<file path="src/rtl/sym_fir_serial_pkg.sv">
// Shared definitions for the serial symmetric FIR: default widths, FSM encoding,
// width helper functions and the default 63-tap band coefficient set.
package sym_fir_serial_pkg;

  localparam int DEF_DATA_W = 16;
  localparam int DEF_COEF_W = 16;

  typedef enum logic [1:0] {
    ST_IDLE  = 2'd0,
    ST_MAC   = 2'd1,
    ST_ROUND = 2'd2,
    ST_OUT   = 2'd3
  } state_e;

  function automatic int clog2_int(input int value);
    int r;
    r = 0;
    for (int i = 0; i < 32; i++) begin
      if ((1 << r) < value) r++;
    end
    return r;
  endfunction

  // Pre-add adds one bit, the product adds COEF_W, and HALF sums add clog2(HALF).
  function automatic int acc_width(input int data_w, input int coef_w, input int half);
    return data_w + 1 + coef_w + clog2_int(half);
  endfunction

  // Outer tap (index 0) to centre tap (index 31), Q1.15; consumed by the coefficient loader.
  localparam logic signed [15:0] BAND_COEFS [32] = '{
    -16'sd12,  -16'sd15,  -16'sd18,  -16'sd20,  -16'sd19,  -16'sd14,  -16'sd4,   16'sd12,
     16'sd33,   16'sd57,   16'sd80,   16'sd98,   16'sd105,  16'sd97,   16'sd68,   16'sd15,
    -16'sd62,  -16'sd158, -16'sd262, -16'sd358, -16'sd428, -16'sd449, -16'sd401, -16'sd263,
    -16'sd23,   16'sd320,  16'sd754,  16'sd1255, 16'sd1788, 16'sd2310, 16'sd2777, 16'sd3143
  };

endpackage

</file>
<file path="src/rtl/sym_fir_serial_mac_unit.sv">
// Datapath for one folded tap pair: pre-adder, single multiplier and the
// full-precision accumulator with synchronous clear and accumulate enable.
module fir_mac_unit
  import sym_fir_serial_pkg::*;
#(
  parameter int DATA_W = DEF_DATA_W,
  parameter int COEF_W = DEF_COEF_W,
  parameter int ACC_W  = acc_width(DEF_DATA_W, DEF_COEF_W, 32)
) (
  input  logic                     clk,
  input  logic                     rst_n,
  input  logic                     clr_i,
  input  logic                     acc_en_i,
  input  logic                     fold_i,
  input  logic signed [DATA_W-1:0] x_a_i,
  input  logic signed [DATA_W-1:0] x_b_i,
  input  logic signed [COEF_W-1:0] coef_i,
  output logic signed [ACC_W-1:0]  acc_o
);

  localparam int PROD_W = DATA_W + 1 + COEF_W;

  logic signed [DATA_W:0]   pre_add;
  logic signed [PROD_W-1:0] prod;
  logic signed [ACC_W-1:0]  acc_q;

  // NOTE: every variable gets a full default assignment first so no path leaves it unassigned (no latch).
  always_comb begin
    pre_add = (DATA_W + 1)'(x_a_i);
    if (fold_i) pre_add = pre_add + (DATA_W + 1)'(x_b_i);
    prod = PROD_W'(pre_add) * PROD_W'(coef_i);
  end

  // NOTE: sequential state uses non-blocking assignments so all registers update from pre-edge values.
  always_ff @(posedge clk or negedge rst_n) begin
    if (!rst_n) begin
      acc_q <= '0;
    end else if (clr_i) begin
      acc_q <= '0;
    end else if (acc_en_i) begin
      acc_q <= acc_q + ACC_W'(prod);
    end
  end

  assign acc_o = acc_q;

endmodule

</file>
<file path="src/rtl/sym_fir_serial.sv">
// Time-multiplexed symmetric FIR for one equalizer band: one MAC per folded tap
// pair, runtime-loadable coefficients, rounded and saturated output.
module sym_fir_serial
  import sym_fir_serial_pkg::*;
#(
  parameter int NUM_TAPS = 63,
  parameter int DATA_W   = DEF_DATA_W,
  parameter int COEF_W   = DEF_COEF_W,
  parameter int ADDR_W   = 6
) (
  input  logic                     clk,
  input  logic                     rst,
  input  logic                     clk_enable,
  input  logic signed [DATA_W-1:0] filter_in,
  input  logic                     in_valid,
  output logic                     in_ready,
  input  logic                     coef_we,
  input  logic [ADDR_W-1:0]        coef_addr,
  input  logic signed [COEF_W-1:0] coef_wdata,
  output logic signed [DATA_W-1:0] filter_out,
  output logic                     out_valid
);

  localparam int HALF  = (NUM_TAPS + 1) / 2;
  localparam int ACC_W = acc_width(DATA_W, COEF_W, HALF);

  localparam logic [ADDR_W-1:0]      K_LAST = ADDR_W'(HALF - 1);
  localparam logic signed [ACC_W-1:0] RND   = {{(ACC_W-COEF_W+1){1'b0}}, 1'b1, {(COEF_W-2){1'b0}}};
  localparam logic signed [ACC_W-1:0] Y_MAX = {{(ACC_W-DATA_W+1){1'b0}}, {(DATA_W-1){1'b1}}};
  localparam logic signed [ACC_W-1:0] Y_MIN = {{(ACC_W-DATA_W+1){1'b1}}, {(DATA_W-1){1'b0}}};

  state_e                   state_q;
  logic [ADDR_W-1:0]        k_q;
  logic signed [DATA_W-1:0] x_q    [NUM_TAPS];
  logic signed [COEF_W-1:0] coef_q [HALF];
  logic signed [DATA_W-1:0] filter_out_q;

  logic                     accept;
  logic                     coef_wr;
  logic                     fold;
  logic signed [DATA_W-1:0] x_a;
  logic signed [DATA_W-1:0] x_b;
  logic signed [COEF_W-1:0] coef_sel;
  logic signed [ACC_W-1:0]  acc;
  logic signed [ACC_W-1:0]  rnd_sum;
  logic signed [ACC_W-1:0]  y_wide;
  logic signed [DATA_W-1:0] y_sat;

  assign in_ready   = (state_q == ST_IDLE) || (state_q == ST_OUT);
  assign out_valid  = (state_q == ST_OUT);
  assign filter_out = filter_out_q;
  assign accept     = clk_enable && in_valid && in_ready;
  assign coef_wr    = clk_enable && coef_we && in_ready;
  assign fold       = (k_q != K_LAST);

  // Tap k pairs with its mirror NUM_TAPS-1-k; the compare chain avoids indexing past the array.
  always_comb begin
    x_a      = '0;
    x_b      = '0;
    coef_sel = '0;
    for (int i = 0; i < HALF; i++) begin
      if (k_q == ADDR_W'(i)) begin
        x_a      = x_q[i];
        x_b      = x_q[NUM_TAPS-1-i];
        coef_sel = coef_q[i];
      end
    end
  end

  fir_mac_unit #(
    .DATA_W (DATA_W),
    .COEF_W (COEF_W),
    .ACC_W  (ACC_W)
  ) u_mac (
    .clk      (clk),
    .rst_n    (rst),
    .clr_i    (accept),
    .acc_en_i (clk_enable && (state_q == ST_MAC)),
    .fold_i   (fold),
    .x_a_i    (x_a),
    .x_b_i    (x_b),
    .coef_i   (coef_sel),
    .acc_o    (acc)
  );

  // Round half up toward +inf, then clamp to the output range.
  always_comb begin
    rnd_sum = acc + RND;
    y_wide  = rnd_sum >>> (COEF_W - 1);
    if (y_wide > Y_MAX)      y_sat = Y_MAX[DATA_W-1:0];
    else if (y_wide < Y_MIN) y_sat = Y_MIN[DATA_W-1:0];
    else                     y_sat = y_wide[DATA_W-1:0];
  end

  // NOTE: the delay line and coefficient bank are reset on purpose, so they stay flops rather than RAM.
  always_ff @(posedge clk or negedge rst) begin
    if (!rst) begin
      for (int i = 0; i < NUM_TAPS; i++) x_q[i] <= '0;
    end else if (accept) begin
      x_q[0] <= filter_in;
      for (int i = 1; i < NUM_TAPS; i++) x_q[i] <= x_q[i-1];
    end
  end

  // Addresses at or above HALF match no entry and are dropped.
  always_ff @(posedge clk or negedge rst) begin
    if (!rst) begin
      for (int i = 0; i < HALF; i++) coef_q[i] <= '0;
    end else begin
      for (int i = 0; i < HALF; i++) begin
        if (coef_wr && (coef_addr == ADDR_W'(i))) coef_q[i] <= coef_wdata;
      end
    end
  end

  always_ff @(posedge clk or negedge rst) begin
    if (!rst) begin
      state_q      <= ST_IDLE;
      k_q          <= '0;
      filter_out_q <= '0;
    end else if (clk_enable) begin
      unique case (state_q)
        ST_IDLE: begin
          if (in_valid) begin
            state_q <= ST_MAC;
            k_q     <= '0;
          end
        end
        ST_MAC: begin
          if (k_q == K_LAST) state_q <= ST_ROUND;
          else               k_q     <= k_q + ADDR_W'(1);
        end
        ST_ROUND: begin
          filter_out_q <= y_sat;
          state_q      <= ST_OUT;
        end
        ST_OUT: begin
          if (in_valid) begin
            state_q <= ST_MAC;
            k_q     <= '0;
          end else begin
            state_q <= ST_IDLE;
          end
        end
        default: state_q <= ST_IDLE;
      endcase
    end
  end

endmodule

</file>
<file path="config.mk">
export PLATFORM = asap7
export DESIGN_NAME = sym_fir_serial
export DESIGN_NICKNAME = d
export VERILOG_FILES = /design/src/rtl/sym_fir_serial_pkg.sv /design/src/rtl/sym_fir_serial_mac_unit.sv /design/src/rtl/sym_fir_serial.sv
export SDC_FILE = /design/constraint.sdc
export NUM_CORES = 2
export LEC_CHECK = 0
export BUFFER_PORTS_ARGS = -buffer_cell BUFx2_ASAP7_75t_R
export CELL_PAD_IN_SITES_DETAIL_PLACEMENT = 1
export CELL_PAD_IN_SITES_GLOBAL_PLACEMENT = 1
export CORE_ASPECT_RATIO = 0.75
export CORE_UTILIZATION = 35
export CORNER = BC
export CTS_CLUSTER_DIAMETER = 10
export CTS_CLUSTER_SIZE = 12
export DETAILED_ROUTE_END_ITERATION = 7
export HOLD_SLACK_MARGIN = 6.0
export PLACE_DENSITY_LB_ADDON = 0.1
export SYNTH_ARGS = -nofsm -noshare
export SYNTH_HDL_FRONTEND = slang
export SYNTH_SLANG_ARGS = --single-unit
</file>
<file path="constraint.sdc">
# times in ps, capacitances in fF
create_clock -name clk -period 1275 [get_ports clk]
set_input_delay 63.75 -clock clk [delete_from_list [all_inputs] [get_ports clk]]
set_output_delay 63.75 -clock clk [all_outputs]
set_load 0.5 [all_outputs]
</file>
<file path="asap7_excerpts/config.mk">
# Excerpt of asap7/config.mk
# A value set with ?= is a default, which the design's own settings replace.
export DONT_USE_CELLS          = *x1p*_ASAP7* *xp*_ASAP7*
export DONT_USE_CELLS          += SDF* ICG*
export MIN_ROUTING_LAYER       ?= M2
export MIN_CLK_ROUTING_LAYER   ?= M4
export MAX_ROUTING_LAYER       ?= M7
</file>
<file path="asap7_excerpts/tech.lef">
# Excerpt of asap7/lef/asap7_tech_1x_201209.lef
LAYER M2
  TYPE ROUTING ;
  DIRECTION HORIZONTAL ;
  WIDTH 0.018 ;
  PITCH 0.045 0.036 ;
END M2
LAYER M3
  TYPE ROUTING ;
  DIRECTION VERTICAL ;
  PITCH 0.036 ;
  WIDTH 0.018 ;
END M3
LAYER M4
  TYPE ROUTING ;
  DIRECTION HORIZONTAL ;
  PITCH 0.048 ;
  WIDTH 0.024 ;
END M4
LAYER M5
  TYPE ROUTING ;
  DIRECTION VERTICAL ;
  PITCH 0.048 ;
  WIDTH 0.024 ;
END M5
LAYER M6
  TYPE ROUTING ;
  DIRECTION HORIZONTAL ;
  PITCH 0.064 ;
  WIDTH 0.032 ;
END M6
LAYER M7
  TYPE ROUTING ;
  DIRECTION VERTICAL ;
  PITCH 0.064 ;
  WIDTH 0.032 ;
  TYPE ROUTING ;
  DIRECTION VERTICAL ;
END M7
# Excerpt of asap7/lef/asap7sc7p5t_28_R_1x_220121a.lef
SITE asap7sc7p5t
  CLASS CORE ;
  SIZE 0.054 BY 0.270 ;
END asap7sc7p5t
</file>
<file path="asap7_excerpts/setRC.tcl">
# Excerpt of asap7/setRC.tcl
# Resistance in kohm and capacitance in fF, per um of wire. Final timing uses extracted values instead.
set_layer_rc -layer M2 -resistance 4.62311E-02 -capacitance 1.84542E-01
set_layer_rc -layer M3 -resistance 3.63251E-02 -capacitance 1.53955E-01
set_layer_rc -layer M4 -resistance 2.03083E-02 -capacitance 1.89434E-01
set_layer_rc -layer M5 -resistance 1.93005E-02 -capacitance 1.71593E-01
set_layer_rc -layer M6 -resistance 1.18619E-02 -capacitance 1.76146E-01
set_layer_rc -layer M7 -resistance 1.25311E-02 -capacitance 1.47030E-01
set_wire_rc -signal -resistance 3.23151E-02 -capacitance 1.73323E-01
set_wire_rc -clock -resistance 5.13971E-02 -capacitance 1.44549E-01
</file>
<file path="asap7_excerpts/cells.lib">
/* An excerpt, not the whole library; the values are those that the flow read. Cells: for some kinds
   of gate, the type with the most total area after synthesis. Some cells of the worst setup path
   after synthesis are included. Some of that path's arcs have their delay table, with only the
   index points near the path's slews and loads. Where several tables fit an arc's edges, the
   slowest sets its delay; tables that set no delay on this path are left out. Units and nominal
   conditions, the same in each file, are given once. Everything else is left out. */
/* asap7/lib/NLDM/asap7sc7p5t_AO_RVT_FF_nldm_211120.lib.gz */
library (asap7sc7p5t_AO_RVT_FF_nldm_211120) {
  delay_model : table_lookup;
  capacitive_load_unit (1,ff);
  leakage_power_unit : "1pW";
  time_unit : "1ps";
  voltage_unit : "1V";
  nom_temperature : 0;
  nom_voltage : 0.77;
  operating_conditions (PVT_0P77V_0C) {
    process : 1;
    temperature : 0;
    voltage : 0.77;
  }
  cell (AOI21x1_ASAP7_75t_R) {
    area : 0.11664;
    leakage_power () {
      value : 80.7926;
    }
    pin (Y) {
      direction : output;
      function : "(!A1 * !B) + (!A2 * !B)";
    }
    pin (A1) {
      direction : input;
      capacitance : 1.23979;
    }
    pin (A2) {
      direction : input;
      capacitance : 1.08977;
    }
    pin (B) {
      direction : input;
      capacitance : 1.24162;
    }
  }
}
/* asap7/lib/NLDM/asap7sc7p5t_INVBUF_RVT_FF_nldm_220122.lib.gz */
library (asap7sc7p5t_INVBUF_RVT_FF_nldm_211120) {
  lu_table_template (delay_template_7x7_x1) {
    variable_1 : input_net_transition;
    variable_2 : total_output_net_capacitance;
  }
  cell (BUFx2_ASAP7_75t_R) {
    area : 0.0729;
    pin (Y) {
      direction : output;
      function : "A";
      timing () {
        related_pin : "A";
        timing_sense : positive_unate;
        timing_type : combinational;
        cell_fall (delay_template_7x7_x1) {
          index_1 ("10, 20");
          index_2 ("1.44, 2.88, 5.76, 11.52");
          values ( \
            "15.033, 17.2451, 21.0313, 27.9712", \
            "18.1586, 20.3794, 24.1683, 31.066" \
          );
        }
      }
    }
    pin (A) {
      direction : input;
      capacitance : 0.577042;
    }
  }
}
/* asap7/lib/NLDM/asap7sc7p5t_OA_RVT_FF_nldm_211120.lib.gz */
library (asap7sc7p5t_OA_RVT_FF_nldm_211120) {
  lu_table_template (delay_template_7x7_x1) {
    variable_1 : input_net_transition;
    variable_2 : total_output_net_capacitance;
  }
  cell (OA222x2_ASAP7_75t_R) {
    area : 0.17496;
    pin (Y) {
      direction : output;
      function : "(A1 * B1 * C1) + (A1 * B1 * C2) + (A1 * B2 * C1) + (A1 * B2 * C2) + (A2 * B1 * C1) + (A2 * B1 * C2) + (A2 * B2 * C1) + (A2 * B2 * C2)";
      timing () {
        related_pin : "C1";
        timing_sense : positive_unate;
        timing_type : combinational;
        when : "(A1 * A2 * B1 * B2 * !C2)";
        cell_fall (delay_template_7x7_x1) {
          index_1 ("5, 10, 20");
          index_2 ("1.44, 2.88");
          values ( \
            "22.8819, 25.5811", \
            "24.2867, 26.9883", \
            "27.273, 29.9816" \
          );
        }
      }
    }
    pin (A1) {
      direction : input;
      capacitance : 0.652848;
    }
    pin (A2) {
      direction : input;
      capacitance : 0.609361;
    }
    pin (B1) {
      direction : input;
      capacitance : 0.608128;
    }
    pin (B2) {
      direction : input;
      capacitance : 0.56258;
    }
    pin (C1) {
      direction : input;
      capacitance : 0.611638;
    }
    pin (C2) {
      direction : input;
      capacitance : 0.578249;
    }
  }
}
/* asap7/lib/NLDM/asap7sc7p5t_SIMPLE_RVT_FF_nldm_211120.lib.gz */
library (asap7sc7p5t_SIMPLE_RVT_FF_nldm_250407) {
  lu_table_template (delay_template_7x7) {
    variable_1 : input_net_transition;
    variable_2 : total_output_net_capacitance;
  }
  cell (AND2x2_ASAP7_75t_R) {
    area : 0.08748;
    cell_leakage_power : 91.3895;
    leakage_power () {
      value : 91.3895;
    }
    pin (Y) {
      direction : output;
      function : "(A * B)";
    }
    pin (A) {
      direction : input;
      capacitance : 0.565527;
    }
    pin (B) {
      direction : input;
      capacitance : 0.577011;
    }
  }
  cell (NAND2x1_ASAP7_75t_R) {
    area : 0.08748;
    pin (Y) {
      direction : output;
      function : "(!A) + (!B)";
      timing () {
        related_pin : "B";
        timing_sense : negative_unate;
        timing_type : combinational;
        cell_rise (delay_template_7x7) {
          index_1 ("10, 20");
          index_2 ("0.72, 1.44, 2.88");
          values ( \
            "7.80387, 9.91639, 13.8902", \
            "10.0462, 12.84, 17.2648" \
          );
        }
      }
    }
    pin (A) {
      direction : input;
      capacitance : 1.07898;
    }
    pin (B) {
      direction : input;
      capacitance : 1.08055;
    }
  }
  cell (OR3x1_ASAP7_75t_R) {
    area : 0.08748;
    pin (Y) {
      direction : output;
      function : "(A) + (B) + (C)";
      timing () {
        related_pin : "C";
        timing_sense : positive_unate;
        timing_type : combinational;
        cell_fall (delay_template_7x7) {
          index_1 ("5, 10");
          index_2 ("0.72, 1.44, 2.88");
          values ( \
            "19.7481, 22.3152, 26.5745", \
            "20.6325, 23.1986, 27.4568" \
          );
        }
      }
    }
    pin (A) {
      direction : input;
      capacitance : 0.653695;
    }
    pin (B) {
      direction : input;
      capacitance : 0.613187;
    }
    pin (C) {
      direction : input;
      capacitance : 0.646268;
    }
  }
}
/* asap7/lib/NLDM/asap7sc7p5t_SEQ_RVT_FF_nldm_220123.lib */
library (asap7sc7p5t_SEQ_RVT_FF_nldm_220123) {
  cell (DFFASRHQNx1_ASAP7_75t_R) {
    area : 0.37908;
    leakage_power () {
      value : 190.671;
    }
    pin (QN) {
      direction : output;
      function : "IQN";
    }
    pin (CLK) {
      direction : input;
      capacitance : 0.503152;
    }
    pin (D) {
      direction : input;
      capacitance : 0.623429;
    }
    pin (RESETN) {
      direction : input;
      capacitance : 0.802909;
    }
    pin (SETN) {
      direction : input;
      capacitance : 1.16446;
    }
    ff (IQN,IQNN) {
      clear : "!SETN";
      clocked_on : "CLK";
      next_state : "!D";
      preset : "!RESETN";
    }
  }
}
</file>
# --- The excerpt's cells in the synthesized netlist ---
synth_cells_by_type:
  columns: ["cell_type", "count", "total_area_um2"]
  rows:
  - ["DFFASRHQNx1", 1582, 599.705]
  - ["AOI21x1", 1005, 117.223]
  - ["AND2x2", 1264, 110.575]
  - ["BUFx2", 653, 47.604]
  - ["OA222x2", 119, 20.820]
  - ["NAND2x1", 128, 11.197]
  - ["OR3x1", 98, 8.573]
  - ["other types (39)", 3971, 416.594]
  - ["all cells", 8820, 1332.291]

# --- Worst setup path after synthesis, arc by arc ---
# No wires, ideal clock.
synth_launch:
  path_kind: "register to register"
  launch_clock_arrival_ps: 0.0
synth_path_arcs:
  columns: ["cell_type", "arc", "edges", "in_slew_ps", "output_load_fF", "cell_delay_ps"]
  rows:
  - ["DFFASRHQNx1", "CLK to QN", "rise to rise", 0.0, 5.30, 52.9]
  - ["NAND2x2", "B to Y", "rise to fall", 41.2, 6.20, 18.3]
  - ["OR4x1", "D to Y", "fall to fall", 24.4, 1.79, 32.3]
  - ["BUFx2", "A to Y", "fall to fall", 15.5, 5.75, 22.7]
  - ["BUFx2", "A to Y", "fall to fall", 17.3, 5.87, 23.5]
  - ["BUFx2", "A to Y", "fall to fall", 17.7, 5.82, 23.5]
  - ["BUFx2", "A to Y", "fall to fall", 17.5, 5.91, 23.6]
  - ["OA222x2", "C1 to Y", "fall to fall", 17.8, 0.60, 25.0]
  - ["AND3x1", "B to Y", "fall to fall", 7.9, 0.63, 11.6]
  - ["AO21x1", "B to Y", "fall to fall", 6.2, 0.44, 14.4]
  - ["OA211x2", "C to Y", "fall to fall", 6.3, 0.63, 25.9]
  - ["AO21x1", "B to Y", "fall to fall", 9.2, 0.44, 15.1]
  - ["(+34 left out)", null, null, null, null, null]
  - ["XOR2x2", "B to Y", "rise to rise", 72.5, 5.16, 44.2]
  - ["NAND2x1", "A to Y", "rise to fall", 20.6, 2.97, 13.2]
  - ["OA21x2", "A2 to Y", "fall to fall", 17.8, 2.98, 23.2]
  - ["MAJx2", "C to Y", "fall to fall", 12.0, 1.08, 20.7]
  - ["MAJx2", "C to Y", "fall to fall", 9.2, 1.08, 20.0]
  - ["MAJx2", "C to Y", "fall to fall", 9.1, 1.08, 20.0]
  - ["MAJx2", "C to Y", "fall to fall", 8.9, 1.68, 20.9]
  - ["OA211x2", "B to Y", "fall to fall", 10.3, 1.08, 26.5]
  - ["NAND2x1", "B to Y", "fall to rise", 10.4, 0.44, 7.0]
  - ["OA211x2", "B to Y", "rise to rise", 9.7, 0.68, 19.4]
  - ["INVx1", "A to Y", "rise to fall", 8.5, 0.65, 5.3]
  - ["OR3x1", "C to Y", "fall to fall", 5.8, 0.62, 19.5]
synth_capture:
  t_arrival_ps: 1351.5
  t_required_ps: 1269.3
  path_slack_ps: -82.1

==> results.toml <==
[status]
status = "finished with violations"
violations = "slew limit, setup timing"

[detailed_routing]
via_count = 93536
drt_iter0_markers = 2495
avgRoutedWirePerCell_um = 3.39
wl_um = 37700
m3WireLength_um = 16700
detail-route-antenna-nets = 0
drt-vias-per-instance = 8.41
wl_m2_um = 17400
drc_errors = 0
first_pass_iters = 4
wl_m4_um = 3120

[sta]
clock_skew_ps = 13.9
setup_ws_ps = -8.46
fmax_mhz = 779
whs_ps = 20.3
finalHoldViolations = 0
rsz0062_at_grt = "yes"
worstMarginPinSlew_ps = 377
setup_tns_ps = -15.1
maxSlewViolCount = 93
period_needed_ps = 1283
finalSetupViolCount = 3
slew_headroom_pct = -17.7
post-route-period-util_pct = 101

[setup_path]
critPathRequiredTime_ps = 1360
end_kind = "flop"
crit_slowest_cell = "DFFASRHQNx1"
cpMostUsedCell = "MAJx2"
rr_endpoint = "u_mac.acc_o[36]"
worstSetupPathType = "flop to flop"
cp_max_fo = 5
path_buf_inv = 11
rrSetupSlack_ps = -8
setup.worst_path.start_class = "flop"
rr_startpoint = "k_q[0]"
reg2reg_depth = 55
crit_family = "adder cells"
worst_path_largest_cell_delay_ps = 57
crit_arrival_ps = 1368

[place]
io_buffers = 60
dp_hpwl_um = 26100
dp_slack_ps = -53.6
gp_congestion = 0.580

[layout]
multi_input_area_um2 = 661
drive_gt1_share_pct = 32.3
num-fill-cells = 21155
nets = 10852
antennaDiodeCount = 0
area.sequential_um2 = 600
final_core_util_pct = 39.7
mostFrequentLayoutCells = "DFFASRHQNx1 (1582), TIEHIx1 (1582), AND2x2 (1258)"
area_growth_pct = 12.7

[global_routing]
grt_pass1_wl_um = 54700
grt_max_degree = 158
grt_pass1_vias = 83180
grt-ovfl-total = 0
grt.total_usage_pct = 10.8

[synth]
ys_async_sr_fraction_pct = 100
ys.flop_type = "DFFASRHQNx1"
syn_area_per_cell_um2 = 0.151
synthDistinctLibCells = 46
yosysWarningCount = 1
yosysSeqAreaShare_pct = 45.0
synth_seq_cells = 1582
netlist_area_um2 = 1330
synth_cells = 8820

[cts]
cts.clk_slew.worst_paths_ps = 11
clk_latency_ps = 101
cts_buffers = 158
cts_tree = "done"
cts_buffer_depth = 4
ctsRootBufferMaster = "BUFx16f"
h-tree-depth = 4
clock-sinks = 1582

[floorplanning]
die-height_um = 55.4
num_rows = 197
io_pins = 61
core_um2 = 3790
die_area_um2 = 4060
initial_core_util_pct = 35.2
die_w_um = 73.2

[worst_hold_path]
hold_path.class = "primary input to async pin"

[job]
cap_viol_max_count = 0
==> synthesized netlist by cell type (all sizes together) (5+ instances only) <==
master	count	area (µm²)
DFFASRHQN	1582	600
AND2	1264	111
AOI21	1005	117
AO21	811	70.9
NOR2	672	58.8
BUF	659	48.2
INV	562	24.6
FA	308	62.9
OA21	307	31.3
OA211	274	32.0
OR2	168	14.7
AND3	137	12.0
NAND2	130	11.5
OA22	128	18.7
XNOR2	120	19.3
OA222	119	20.8
OR3	98	8.57
XOR2	79	12.7
MAJ	59	7.74
AO221	58	8.46
OAI21	49	5.72
AO32	42	4.90
AO31	37	8.63
AO22	27	3.54
AO222	22	3.85
AOI221	20	4.08
OR4	19	1.94
AND4	18	1.84
AOI22	11	1.60
NAND3	6	0.962
OR5	6	0.700
AND5	5	0.758
OA31	5	1.09
OAI22	5	0.729
==> routing by layer <==
metal  global-route usage (%)  up-vias  part of all wire (%)
M1                          -    30916                     -
M2                       30.5    57571                    46
M3                       19.6     4716                    44
M4                       2.38      333                   8.3
M5                       1.01        0                   1.2
M6                          0        0                     0
M7                          0        -                     0
==> cell families (layout without fill, tap and decap cells) <==
family,Yosys count,count (layout),share of synthesized area [%]
buf+inv,1221,1343,5.47
flops,1582,1582,45.0
fa+ha+maj,367,367,5.30
compound gates,2925,2925,25.1
other cells,1,1582,0.00328
xor+xnor,199,199,2.40
simple gates,2525,2526,16.7
==> how the worst max path moves through the flow <==
| stage | cells past startpoint | slack (ps) | startpoint | endpoint |
|---|---|---|---|---|
| floorplan | 54 | -13 | k_q[4] | u_mac.acc_o[36] |
| global placement | 50 | -62 | k_q[1] | u_mac.acc_o[36] |
| detailed placement | 50 | -54 | k_q[1] | u_mac.acc_o[36] |
| CTS | 53 | -5 | k_q[0] | u_mac.acc_o[36] |
| global route | 56 | -48 | k_q[1] | u_mac.acc_o[36] |
| finish | 55 | -8 | k_q[0] | u_mac.acc_o[36] |
==> final cells by class <==
class / instances / share of cell area [%]
inverters: 562 / 1.65
flip-flops and latches: 1582 / 39.9
well taps: 593 / 1.15
clock inverters: 14 / 0.158
clock buffers: 169 / 4.67
multi-input cells: 6017 / 44.1
repair buffers: 598 / 3.77
tie cells: 1582 / 4.61
==> tightest hold or removal path, delay by kind of cell <==
family / cells / cell delay [ps]
buffers and inverters: 5 / 78
==> per-stage QoR <==
| step | area, µm² | instances |
|---|---|---|
| after floorplan | 1400 | 10401 |
| after detailed placement | 1410 | 10741 |
| after CTS | 1500 | 11080 |
| after global placement | 1410 | 10741 |
| after global routing | 1500 | 11117 |
| final | 1500 | 11117 |
==> registers in the layout, summed over array words and instances (netlist names) <==
signal / cells
filter_out: 16
x_q: 1008
k_q: 6
coef_q: 512
u_mac.acc_o: 38
state_q: 2
==> repair_timing <==
action / in CTS / in global routing
endpoints found under the hold margin: 346 / 0
pin swaps: 41 / 66
setup buffers: 36 / 29
cloned: 3 / 2
hold buffers: 117 / 0
setup endpoints to repair: 11 / 18
Power is left out: the tool's default activity adds up to more than one toggle a clock period on the data nets, which glitch-free logic cannot reach.
